## src/rtl/string_frame_ctrl.sv

```systemverilog
// Framing controller: splits a handshaked byte stream at TERM, checks each string
// against digit(op digit)* and emits one result record (verdict, length, operators, overflow) per string.
module string_frame_ctrl #(
  parameter logic [7:0] TERM    = 8'h0A,
  parameter int         MAX_LEN = 255,
  parameter int         LEN_W   = 8
) (
  input  logic             clk,
  input  logic             clr,
  input  logic [7:0]       in_data,
  input  logic             in_valid,
  output logic             in_ready,
  input  logic             flush,
  output logic             live_ok,
  output logic             res_valid,
  input  logic             res_ready,
  output logic             res_ok,
  output logic [LEN_W-1:0] res_len,
  output logic [LEN_W-1:0] res_ops,
  output logic             res_too_long
);

  typedef enum logic [1:0] {START, DIG, OP, ERR} state_t;

  localparam logic [LEN_W-1:0] MAX_CNT = LEN_W'(MAX_LEN);

  state_t           state_q, state_d;
  logic [LEN_W-1:0] len_q, len_d;
  logic [LEN_W-1:0] ops_q, ops_d;
  logic             too_long_q, too_long_d;
  logic             live_ok_q, live_ok_d;
  logic             res_valid_q, res_valid_d;
  logic             res_ok_q, res_ok_d;
  logic [LEN_W-1:0] res_len_q, res_len_d;
  logic [LEN_W-1:0] res_ops_q, res_ops_d;
  logic             res_too_long_q, res_too_long_d;

  logic accept, is_term, is_digit, char_accept, term_accept;

  assign in_ready    = !res_valid_q || res_ready;
  assign accept      = in_valid && in_ready;
  assign is_term     = (in_data == TERM);
  assign is_digit    = (in_data >= 8'h30) && (in_data <= 8'h39);
  // flush drops whatever byte happens to be accepted alongside it
  assign char_accept = accept && !is_term && !flush;
  assign term_accept = accept && is_term && !flush;

  always_comb begin
    state_d    = state_q;
    len_d      = len_q;
    ops_d      = ops_q;
    too_long_d = too_long_q;
    live_ok_d  = live_ok_q;

    if (flush || term_accept) begin
      state_d    = START;
      len_d      = '0;
      ops_d      = '0;
      too_long_d = 1'b0;
      live_ok_d  = 1'b0;
    end else if (char_accept) begin
      unique case (state_q)
        START:   state_d = is_digit ? DIG : ERR;
        DIG:     state_d = is_digit ? ERR : OP;
        OP:      state_d = is_digit ? DIG : ERR;
        default: state_d = ERR;
      endcase
      if (len_q == MAX_CNT) too_long_d = 1'b1;
      else                  len_d      = len_q + 1'b1;
      if (!is_digit && ops_q != MAX_CNT) ops_d = ops_q + 1'b1;
      live_ok_d = (state_d == DIG);
    end
  end

  // Result register: a new terminator reloads it even on the edge the old record is consumed
  always_comb begin
    res_valid_d    = res_valid_q;
    res_ok_d       = res_ok_q;
    res_len_d      = res_len_q;
    res_ops_d      = res_ops_q;
    res_too_long_d = res_too_long_q;

    if (term_accept) begin
      res_valid_d    = 1'b1;
      res_ok_d       = (state_q == DIG) && !too_long_q;
      res_len_d      = len_q;
      res_ops_d      = ops_q;
      res_too_long_d = too_long_q;
    end else if (res_valid_q && res_ready) begin
      res_valid_d = 1'b0;
    end
  end

  always_ff @(posedge clk or posedge clr) begin
    if (clr) begin
      state_q        <= START;
      len_q          <= '0;
      ops_q          <= '0;
      too_long_q     <= 1'b0;
      live_ok_q      <= 1'b0;
      res_valid_q    <= 1'b0;
      res_ok_q       <= 1'b0;
      res_len_q      <= '0;
      res_ops_q      <= '0;
      res_too_long_q <= 1'b0;
    end else begin
      state_q        <= state_d;
      len_q          <= len_d;
      ops_q          <= ops_d;
      too_long_q     <= too_long_d;
      live_ok_q      <= live_ok_d;
      res_valid_q    <= res_valid_d;
      res_ok_q       <= res_ok_d;
      res_len_q      <= res_len_d;
      res_ops_q      <= res_ops_d;
      res_too_long_q <= res_too_long_d;
    end
  end

  assign live_ok      = live_ok_q;
  assign res_valid    = res_valid_q;
  assign res_ok       = res_ok_q;
  assign res_len      = res_len_q;
  assign res_ops      = res_ops_q;
  assign res_too_long = res_too_long_q;

endmodule
```

## config.mk

```make
export PLATFORM = asap7
export DESIGN_NAME = string_frame_ctrl
export DESIGN_NICKNAME = d
export VERILOG_FILES = /design/src/rtl/string_frame_ctrl.sv
export SDC_FILE = /design/constraint.sdc
export NUM_CORES = 1
export LEC_CHECK = 0
export ABC_AREA = 1
export BUFFER_PORTS_ARGS = -buffer_cell BUFx3_ASAP7_75t_R
export CAP_MARGIN = 20
export CORE_MARGIN = 2
export CORE_UTILIZATION = 42
export CORNER = TC
export CTS_BUF_LIST = BUFx2_ASAP7_75t_R BUFx4_ASAP7_75t_R BUFx8_ASAP7_75t_R
export CTS_CLUSTER_DIAMETER = 50
export CTS_CLUSTER_SIZE = 14
export DETAILED_ROUTE_END_ITERATION = 10
export PLACE_DENSITY = 0.62
export REMOVE_ABC_BUFFERS = 1
export SETUP_SLACK_MARGIN = 15.0
export SLEW_MARGIN = 20
export SYNTH_ARGS = -nofsm -noshare
export SYNTH_HDL_FRONTEND = slang
export SYNTH_SLANG_ARGS = --single-unit
```

## constraint.sdc

```tcl
# times in ps, capacitances in fF
create_clock -name clk -period 270 [get_ports clk]
set_input_delay 27 -clock clk [delete_from_list [all_inputs] [get_ports clk]]
set_output_delay 27 -clock clk [all_outputs]
set_load 5 [all_outputs]
```

==> results of run 1 <==
power groups by stage:
| stage | Sequential [mW] | Combinational (mW) | Clock (mW) |
|---|---|---|---|
| 2_1_floorplan | 0.123 | 0.0456 | 0 |
| 3_3_place_gp | 0.122 | 0.0629 | 0 |
| 3_5_place_dp | 0.122 | 0.0634 | 0 |
| 4_1_cts | 0.118 | 0.0655 | 0.0940 |
| 5_1_grt | 0.119 | 0.0700 | 0.0983 |
| 6_report | 0.118 | 0.0662 | 0.0925 |
worst max-delay path by stage:
stage	from	endpoint	slack (ps)	cells past startpoint
after global placement	res_valid$_DFFE_PP0P_	res_too_long$_DFFE_PP0P_	10	8
after floorplan	res_valid$_DFFE_PP0P_	ops_q[6]$_DFFE_PP0P_	-78	5
after detailed placement	res_valid$_DFFE_PP0P_	res_too_long$_DFFE_PP0P_	4	8
after global routing	res_valid$_DFFE_PP0P_	len_q[2]$_DFFE_PP0P_	14	7
final	len_q[1]$_DFFE_PP0P_	len_q[5]$_DFFE_PP0P_	22	8
after CTS	ops_q[2]$_DFFE_PP0P_	ops_q[7]$_DFFE_PP0P_	13	6
metrics by stage:
stage                     TNS (ps)  setup slack [ps]  hold slack (ps)  utilization  power, mW
after detailed placement         0              4.11             58.2        0.546      0.186
after global placement           0              9.72             57.4        0.546      0.185
after floorplan              -1592             -77.9             36.7            -      0.169
after global routing             0              13.5            0.856        0.572      0.287
after CTS                        0              12.6            0.153        0.563      0.278
final                            0              22.0           -0.425        0.572      0.277
cells in the mapped netlist:
cell type	n
NOR2x1	26
NAND2x1	17
INVx1	40
OR3x1	1
DFFASRHQNx1	39
TIEHIx1	1
AND2x2	2
NOR3x1	2
XOR2x2	11
AOI21x1	10
XNOR2x2	1
OAI21x1	19
NAND3x1	5
BUFx3	2
OA21x2	1
AND3x1	14
OR2x2	1
AO21x1	21
OA211x2	1
NOR2x2	1
OAI22x1	6
BUFx2	6
layout make-up:
class / instances / area, sq um / area share
multi-input combinational: 139 / 15.1 / 0.365
sequential: 39 / 14.8 / 0.358
timing repair buffer: 59 / 5.55 / 0.134
tap: 62 / 1.81 / 0.0437
inverter: 40 / 1.75 / 0.0423
tie: 39 / 1.71 / 0.0413
clock buffer: 6 / 0.539 / 0.0130
clock inverter: 2 / 0.131 / 0.00317
metal layers:
metal	vias to the layer above	wire length [microns]	GRT usage
M7	-	0	0
M6	0	0	0
M5	0	9	0.00970
M4	11	62	0.0267
M3	78	277	0.0878
M2	1234	281	0.110
M1	871	-	-
cell usage in the layout, fill, tap and decap left out, drive strengths merged:
| master | Yosys | final |
|---|---|---|
| AOI21 | 10 | 10 |
| AO21 | 21 | 21 |
| NOR2 | 27 | 27 |
| OAI22 | 6 | 6 |
| OR2 | 1 | 1 |
| DFFASRHQN | 39 | 39 |
| NOR3 | 2 | 2 |
| OAI21 | 19 | 19 |
| OA21 | 1 | 1 |
| BUF | 8 | 65 |
| OA211 | 1 | 1 |
| INV | 40 | 42 |
| NAND3 | 5 | 5 |
| AND3 | 14 | 14 |
| OR3 | 1 | 1 |
| NAND2 | 17 | 17 |
| XOR2 | 11 | 11 |
| XNOR2 | 1 | 1 |
| TIEHI | 1 | 39 |
| AND2 | 2 | 2 |
timing repair:
action,CTS,global route
cloned,0,1
endpoints found under the setup margin,26,30
pin swaps,3,4
setup buffers,2,4
gates resized for setup,5,5
endpoints found under the hold margin,1,0
hold buffers,1,0
sequential cells by signal, summed over array words and instances (netlist names):
signal / cells
len_q: 8
live_ok: 1
ops_q: 8
res_len: 8
res_ok: 1
res_ops: 8
res_too_long: 1
res_valid: 1
state_q: 2
too_long_q: 1
cell families after synthesis:
group                  Yosys count  synth area share
AND/OR/NAND/NOR                 69             0.206
AO/OA/AOI/OAI                   58             0.197
buffers and inverters           48            0.0737
flip-flops                      39             0.462
XOR/XNOR                        12            0.0601
other                            1           0.00137
==> impl_metrics.yaml, run 1 <==
status:
  status: "finished, violations left"
  violations: "negative hold slack"
finish:
  final_area_sq_um: 41.3
  drive_gt1_frac: 0.275
  nets: 336
  nFillCells: 447
  diodes: 0
  area_delta_synth_final_pct: 29.1
  finalNonFillerCells: 386
worst_setup_path:
  startpoint_type: "register"
  r2r_cells: 8
  r2r_slack_ps: 22
  endpoint_kind: "register"
  critPathMaxFanout: 7
  arrival_ps: 285
  critPathKind: "reg2reg"
  worstPathRequired_ps: 307
  cpMaxStageDelayCell: "DFFASRHQNx1"
  timing.rr.start: "len_q[1]$_DFFE_PP0P_"
  cpLargestDelayFamily: "simple AND/OR/NAND/NOR gates"
  max_stage_delay_ps: 82
  crit_path_cell_trace: "NOR2x2 -> NAND2x1 -> NOR2x1 -> NAND2x1 -> OAI21x1 -> BUFx6f -> OAI21x1 -> NOR2x1"
  r2r-end: "len_q[5]$_DFFE_PP0P_"
  crit_buf_inv: 1
routing:
  drtIter0Drc: 51
  drcViolationCount: 0
  wl_microns: 631
  ant_nets: 0
  routedWlPerCell_microns: 1.63
  viasPerCell: 5.68
  detailroute.via_count: 2194
  drtPass1Iterations: 2
sta:
  setup_viol: 0
  min_period_over_period: 0.918
  maxSlewViolCount: 0
  max_freq_mhz: 4030
  slew_headroom: 0.541
  hold_ws_ps: -0.425
  skew_ps: 4.88
  period_needed_ps: 248
  finalHoldViolCount: 2
  rsz0062_at_grt: "true"
  worst_pin_slew_ps: 147
synth:
  synth.top_cells.by_area: "DFFASRHQNx1 (46%), NOR2x1 (7.1%), OAI21x1 (6.9%), AO21x1 (5.7%), XOR2x2 (5.5%)"
  syn_inst: 227
  synth.avg_cell_area_sq_um: 0.141
  synth_cell_types: 22
  synth_top_area_frac: 0.462
  syn_area_sq_um: 32.0
  yosysWarnings: 1
  synth_seq_cells: 39
  synth_area_leader_cell: "DFFASRHQNx1"
  ys_seq_area_frac: 0.462
placement:
  place_inst: 370
  dpl.hpwl_microns: 463
  place.port_buffers: 33
  place.gp.congestion: 0.569
  place_area_sq_um: 39.5
min_path:
  hold_path_class: "in2async"
die:
  coreArea_sq_um: 72.3
  initial_core_util: 0.443
  rows: 31
  ioPinCount: 34
  die_y_microns: 12.7
  die_w_microns: 12.7
  die-area_sq_um: 162
power_and_ir_drop:
  pwr-share-comb: 0.239
  switching_power_mw: 0.103
  p_leak_nw: 32.3
  clkPwrFrac: 0.334
  vdd_drop_max_mv: 1.67
  power_density_nw_per_um2: 6700
  seq_power_share: 0.427
  intPower_mw: 0.174
  switching_share: 0.372
clocking:
  clk_transition_reported_paths_ps: 39
  cts_buffer_depth: 2
  cts_tree: "built"
  cts_made_buffers: 5
  clkLatencyLatePin_ps: 54
  clockRootBuffer: "BUFx2"
  cts_sinks: 39
  htreeDepth: 2
global_routing:
  grt_overflow: 0
  grt_pass1_vias: 2036
  grt_pass1_wl_microns: 1030
  grt_util_all_layers: 0.0477
  grt_max_degree: 25
flow_run:
  max_cap_violations: 0
No activity file was read; power rests on OpenSTA's default activity.
==> run 2, diff against run 1 <==
- CORE_UTILIZATION: 42 -> 54
- PLACE_DENSITY: 0.62 -> 0.77
==> run 2 against run 1 <==
  * The run now ends clean
  * Critical path depth is 1 lower
  * Worst setup slack worse by 0.45 ps
  * First-iteration DRC count is 20% higher
  * Non-clock buffer count is 4 higher
  * Critical path type unchanged
  * Critical endpoint is now res_len[6]$_DFFE_PP0P_
  * Largest power group unchanged
  * Highest routed layer unchanged
==> impl_metrics.yaml, run 2 (synthesized netlist as in run 1, its figures left out) <==
status:
  status: "completed"
worst_setup_path:
  critPathMaxFanout: 18
  endpoint_kind: "register"
  critPathKind: "reg2reg"
  startpoint_type: "register"
  worstPathRequired_ps: 308
  arrival_ps: 287
die:
  ioPinCount: 34
  die_w_microns: 11.7
  initial_core_util: 0.577
  die-area_sq_um: 137
  coreArea_sq_um: 55.5
  die_y_microns: 11.7
  rows: 27
clocking:
  clk_transition_reported_paths_ps: 37
  htreeDepth: 2
  cts_buffer_depth: 2
  cts_sinks: 39
  cts_tree: "built"
  cts_made_buffers: 5
  clkLatencyLatePin_ps: 54
  clockRootBuffer: "BUFx2"
routing:
  drtIter0Drc: 61
  drcViolationCount: 0
  wl_microns: 585
  detailroute.via_count: 2232
  viasPerCell: 5.84
  routedWlPerCell_microns: 1.53
  drtPass1Iterations: 2
  ant_nets: 0
global_routing:
  grt_use_m4: 0.0309
  busiest_layer: "M2"
  m3_usage: 0.101
  grt_util_m2: 0.127
  grt_pass1_vias: 2081
  grt_util_all_layers: 0.0552
  grt_pass1_wl_microns: 988
  grt_max_degree: 26
  grt_overflow: 0
placement:
  place_inst: 363
  place.gp.congestion: 0.548
  preCtsSetupSlack_ps: 2.20
  place.port_buffers: 33
  dpl.hpwl_microns: 443
flow_run:
  max_cap_violations: 0
finish:
  diodes: 0
  final_cell_mix: "BUFx3 (55), INVx1 (40), DFFASRHQNx1 (39), TIEHIx1 (39), NOR2x1 (23)"
  nets: 340
  mostFrequentLayoutCell: "BUFx3"
  postLayoutCoreUtil: 0.746
  area_delta_synth_final_pct: 29.2
  finalNonFillerCells: 382
  drive_gt1_frac: 0.284
power_and_ir_drop:
  power_mw: 0.278
  p_leak_nw: 32.5
  vdd_drop_max_mv: 2.36
  power_density_nw_per_um2: 6710
sta:
  setup_viol: 0
  min_period_over_period: 0.920
  setup_slack_ps: 21.6
  period_needed_ps: 248
  worst_pin_slew_ps: 130
  skew_ps: 4.74
  finalHoldViolCount: 0
  slew_headroom: 0.594
  maxSlewViolCount: 0
  max_freq_mhz: 4030
  rsz0062_at_grt: "false"
min_path:
  hold_path_class: "in2reg"
==> run 2: area by class of cell <==
class	instances	area, sq um
Sequential cell	39	14.8
Tie cell	39	1.71
Clock inverter	2	0.131
Fill cell	297	14.1
Inverter	40	1.75
Multi-Input combinational cell	139	15.1
Clock buffer	6	0.539
Tap cell	54	1.57
Timing Repair Buffer	63	5.83
==> run 2: per-stage QoR <==
stage / hold slack, ps / TNS, ps / cell area (sq um)
floorplan: 36.7 / -1592 / 33.1
global placement: 57.2 / 0 / 39.3
global route: 6.13 / 0 / 41.4
CTS: 8.86 / 0 / 40.6
detailed placement: 57.8 / 0 / 39.3
finish: 8.57 / 0 / 41.4
==> run 2: final timing paths <==
check | start | end | slack [ps] | cells past startpoint
min reg2reg | live_ok$_DFFE_PP0P_ | live_ok$_DFFE_PP0P_ | 56 | 1
min in group asynchronous | clr | res_ops[3]$_DFFE_PP0P_ | 12 | 3
max | res_valid$_DFFE_PP0P_ | res_len[6]$_DFFE_PP0P_ | 22 | 7
max in group asynchronous | clr | len_q[2]$_DFFE_PP0P_ | 175 | 4
max reg2reg | res_valid$_DFFE_PP0P_ | res_len[6]$_DFFE_PP0P_ | 22 | 7
min | res_ready | res_valid$_DFFE_PP0P_ | 9 | 4
==> run 2: per-layer routing <==
layer  wire length, microns  vias to the layer above  share of wire
M6                        0                        0              0
M7                        0                        -              0
M4                       75                       12           0.13
M3                      268                      117           0.46
M1                        -                      879              -
M2                      230                     1224           0.39
M5                       10                        0          0.017
==> run 2: what timing repair did <==
item	CTS	global route
hold endpoints to repair	15	0
pin swaps	2	5
cloned	0	0
hold buffers	2	0
setup buffers	4	5
gates resized for setup	3	9
endpoints found under the setup margin	26	27
==> run 2: critical path, stage by stage, from the launching register on <==
cell and delay [ps]:
DFFASRHQNx1 70, OAI21x1 24, NOR2x2 18, BUFx6f 26, AND2x2 25, INVx1 16, BUFx6f 26, AO21x1 21
==> run 2: power by group <==
| group | leakage [nW] | switching, mW | total (mW) | internal (mW) |
|---|---|---|---|---|
| Combinational | 25.9 | 0.0398 | 0.0678 | 0.0280 |
| Sequential | 5.95 | 0.00502 | 0.119 | 0.113 |
| Clock | 0.708 | 0.0575 | 0.0913 | 0.0338 |
| Total | 32.5 | 0.102 | 0.278 | 0.175 |
==> run 3, diff against run 2 <==
- BUFFER_PORTS_ARGS: -buffer_cell BUFx3_ASAP7_75t_R -> -buffer_cell BUFx2_ASAP7_75t_R
- CORE_ASPECT_RATIO: unset -> 1.2
==> run 3 against run 2 <==
  * Clock power shrank 6.5%
  * Sequential cell count is the same
  * Sequential power is essentially flat
  * Die area grew 0.19%
  * Total power shrank 3.1%
  * Critical path depth shrank 1
  * Global-route usage grew 0.080 points
  * Wire length grew 1.7%
  * First-iteration DRC count grew 20%
  * Worst setup slack lost 8.1 ps
  * Cell count grew 1.0%
  * Largest power group unchanged
==> impl_metrics.yaml, run 3 (synthesized netlist as in run 1, its figures left out) <==
status:
  status: "completed"
worst_setup_path:
  timing.rr.start: "res_valid$_DFFE_PP0P_"
  startpoint: "res_valid$_DFFE_PP0P_"
  arrival_ps: 292
  critPathKind: "reg2reg"
  endpoint_kind: "register"
  critPathMaxFanout: 6
  startpoint_type: "register"
  worstPathRequired_ps: 306
die:
  coreArea_sq_um: 56.4
  die_y_microns: 12.4
  initial_core_util: 0.568
  rows: 30
  ioPinCount: 34
  die-area_sq_um: 137
  die_w_microns: 11.0
clocking:
  cts_tree: "built"
  clockRootBuffer: "BUFx2"
  cts_buffer_depth: 2
  clk_transition_reported_paths_ps: 41
  clkLatencyLatePin_ps: 56
  cts_made_buffers: 5
  htreeDepth: 2
  cts_sinks: 39
power_and_ir_drop:
  vdd_drop_max_mv: 1.83
  p_leak_nw: 30.2
  power_density_nw_per_um2: 6590
routing:
  drtIter0Drc: 73
  routedWlPerCell_microns: 1.54
  wl_m4_microns: 63
  wl_m3_microns: 292
  detailroute.via_count: 2209
  drtPass1Iterations: 2
  drcViolationCount: 0
  viasPerCell: 5.72
  ant_nets: 0
  drt-m2-wl_microns: 225
  wl_microns: 595
finish:
  diodes: 0
  mostFrequentLayoutCell: "INVx1"
  area_delta_synth_final_pct: 27.4
  final_cell_mix: "INVx1 (40), BUFx2 (39), DFFASRHQNx1 (39), TIEHIx1 (39), NOR2x1 (23)"
  final_area_sq_um: 40.8
  drive_gt1_frac: 0.279
  seq_area_sq_um: 14.8
  nets: 338
  nFillCells: 328
  multi_input_area_sq_um: 15.1
  postLayoutCoreUtil: 0.723
global_routing:
  grt_overflow: 0
  grt_pass1_vias: 2148
  grt_max_degree: 40
  grt_util_all_layers: 0.0560
  grt_pass1_wl_microns: 1010
sta:
  min_period_over_period: 0.950
  rsz0062_at_grt: "true"
  max_freq_mhz: 3900
  setup_slack_ps: 13.4
  setup_viol: 0
  hold_ws_ps: 4.87
  period_needed_ps: 257
  skew_ps: 5.94
  finalHoldViolCount: 0
  worst_pin_slew_ps: 115
  slew_headroom: 0.640
  maxSlewViolCount: 0
placement:
  place.gp.congestion: 0.519
  place.port_buffers: 33
  place_area_sq_um: 39.0
  dpl.hpwl_microns: 450
  preCtsSetupSlack_ps: 6.63
min_path:
  hold_path_class: "in2reg"
  worstHoldStart: "in_valid"
flow_run:
  max_cap_violations: 0
==> run 3: worst max-delay path, cell delays in order (launching register included) <==
cell	delay, ps
DFFASRHQNx1	76
OAI21x1	32
NOR2x2	19
AOI21x1	37
OAI21x1	26
BUFx3	28
OAI22x1	14
==> run 3: layer usage <==
layer  GRT usage  part of all wire
M2         0.115              0.38
M7             0                 0
M5        0.0157             0.024
M4        0.0265              0.11
M6             0                 0
M3         0.116              0.49
==> run 3: power by group <==
part | switching [mW] | total [mW] | internal [mW]
clock network | 0.0616 | 0.0854 | 0.0238
logic | 0.0395 | 0.0652 | 0.0256
registers | 0.00513 | 0.119 | 0.113
==> run 3: worst paths after layout <==
path | cells after the start | to | slack, ps
max reg2reg | 6 | ops_q[6]$_DFFE_PP0P_ | 13
min reg2reg | 1 | live_ok$_DFFE_PP0P_ | 56
min | 4 | too_long_q$_DFFE_PP0P_ | 5
min in group asynchronous | 3 | len_q[7]$_DFFE_PP0P_ | 5
max | 6 | ops_q[6]$_DFFE_PP0P_ | 13
max in group asynchronous | 3 | too_long_q$_DFFE_PP0P_ | 233
==> run 3: final cells by class <==
type / count / area share
Multi-Input combinational cell: 139 / 0.370
Clock buffer: 5 / 0.00893
Sequential cell: 39 / 0.362
Inverter: 40 / 0.0429
Tie cell: 39 / 0.0418
Tap cell: 60 / 0.0429
Clock inverter: 3 / 0.00572
Timing Repair Buffer: 61 / 0.126
==> run 3: what timing repair did <==
| action | CTS | global route |
|---|---|---|
| hold buffers | 1 | 0 |
| endpoints found under the setup margin | 16 | 15 |
| setup buffers | 6 | 2 |
| cloned | 0 | 0 |
| pin swaps | 5 | 1 |
| endpoints found under the hold margin | 1 | 0 |
| resized for setup | 1 | 6 |
==> run 3: per-stage QoR <==
step	total power [mW]	instances	setup TNS [ps]
floorplan	0.169	257	-1592
global placement	0.183	369	0
detailed placement	0.183	369	0
CTS	0.268	384	0
global route	0.278	386	0
finish	0.269	386	0
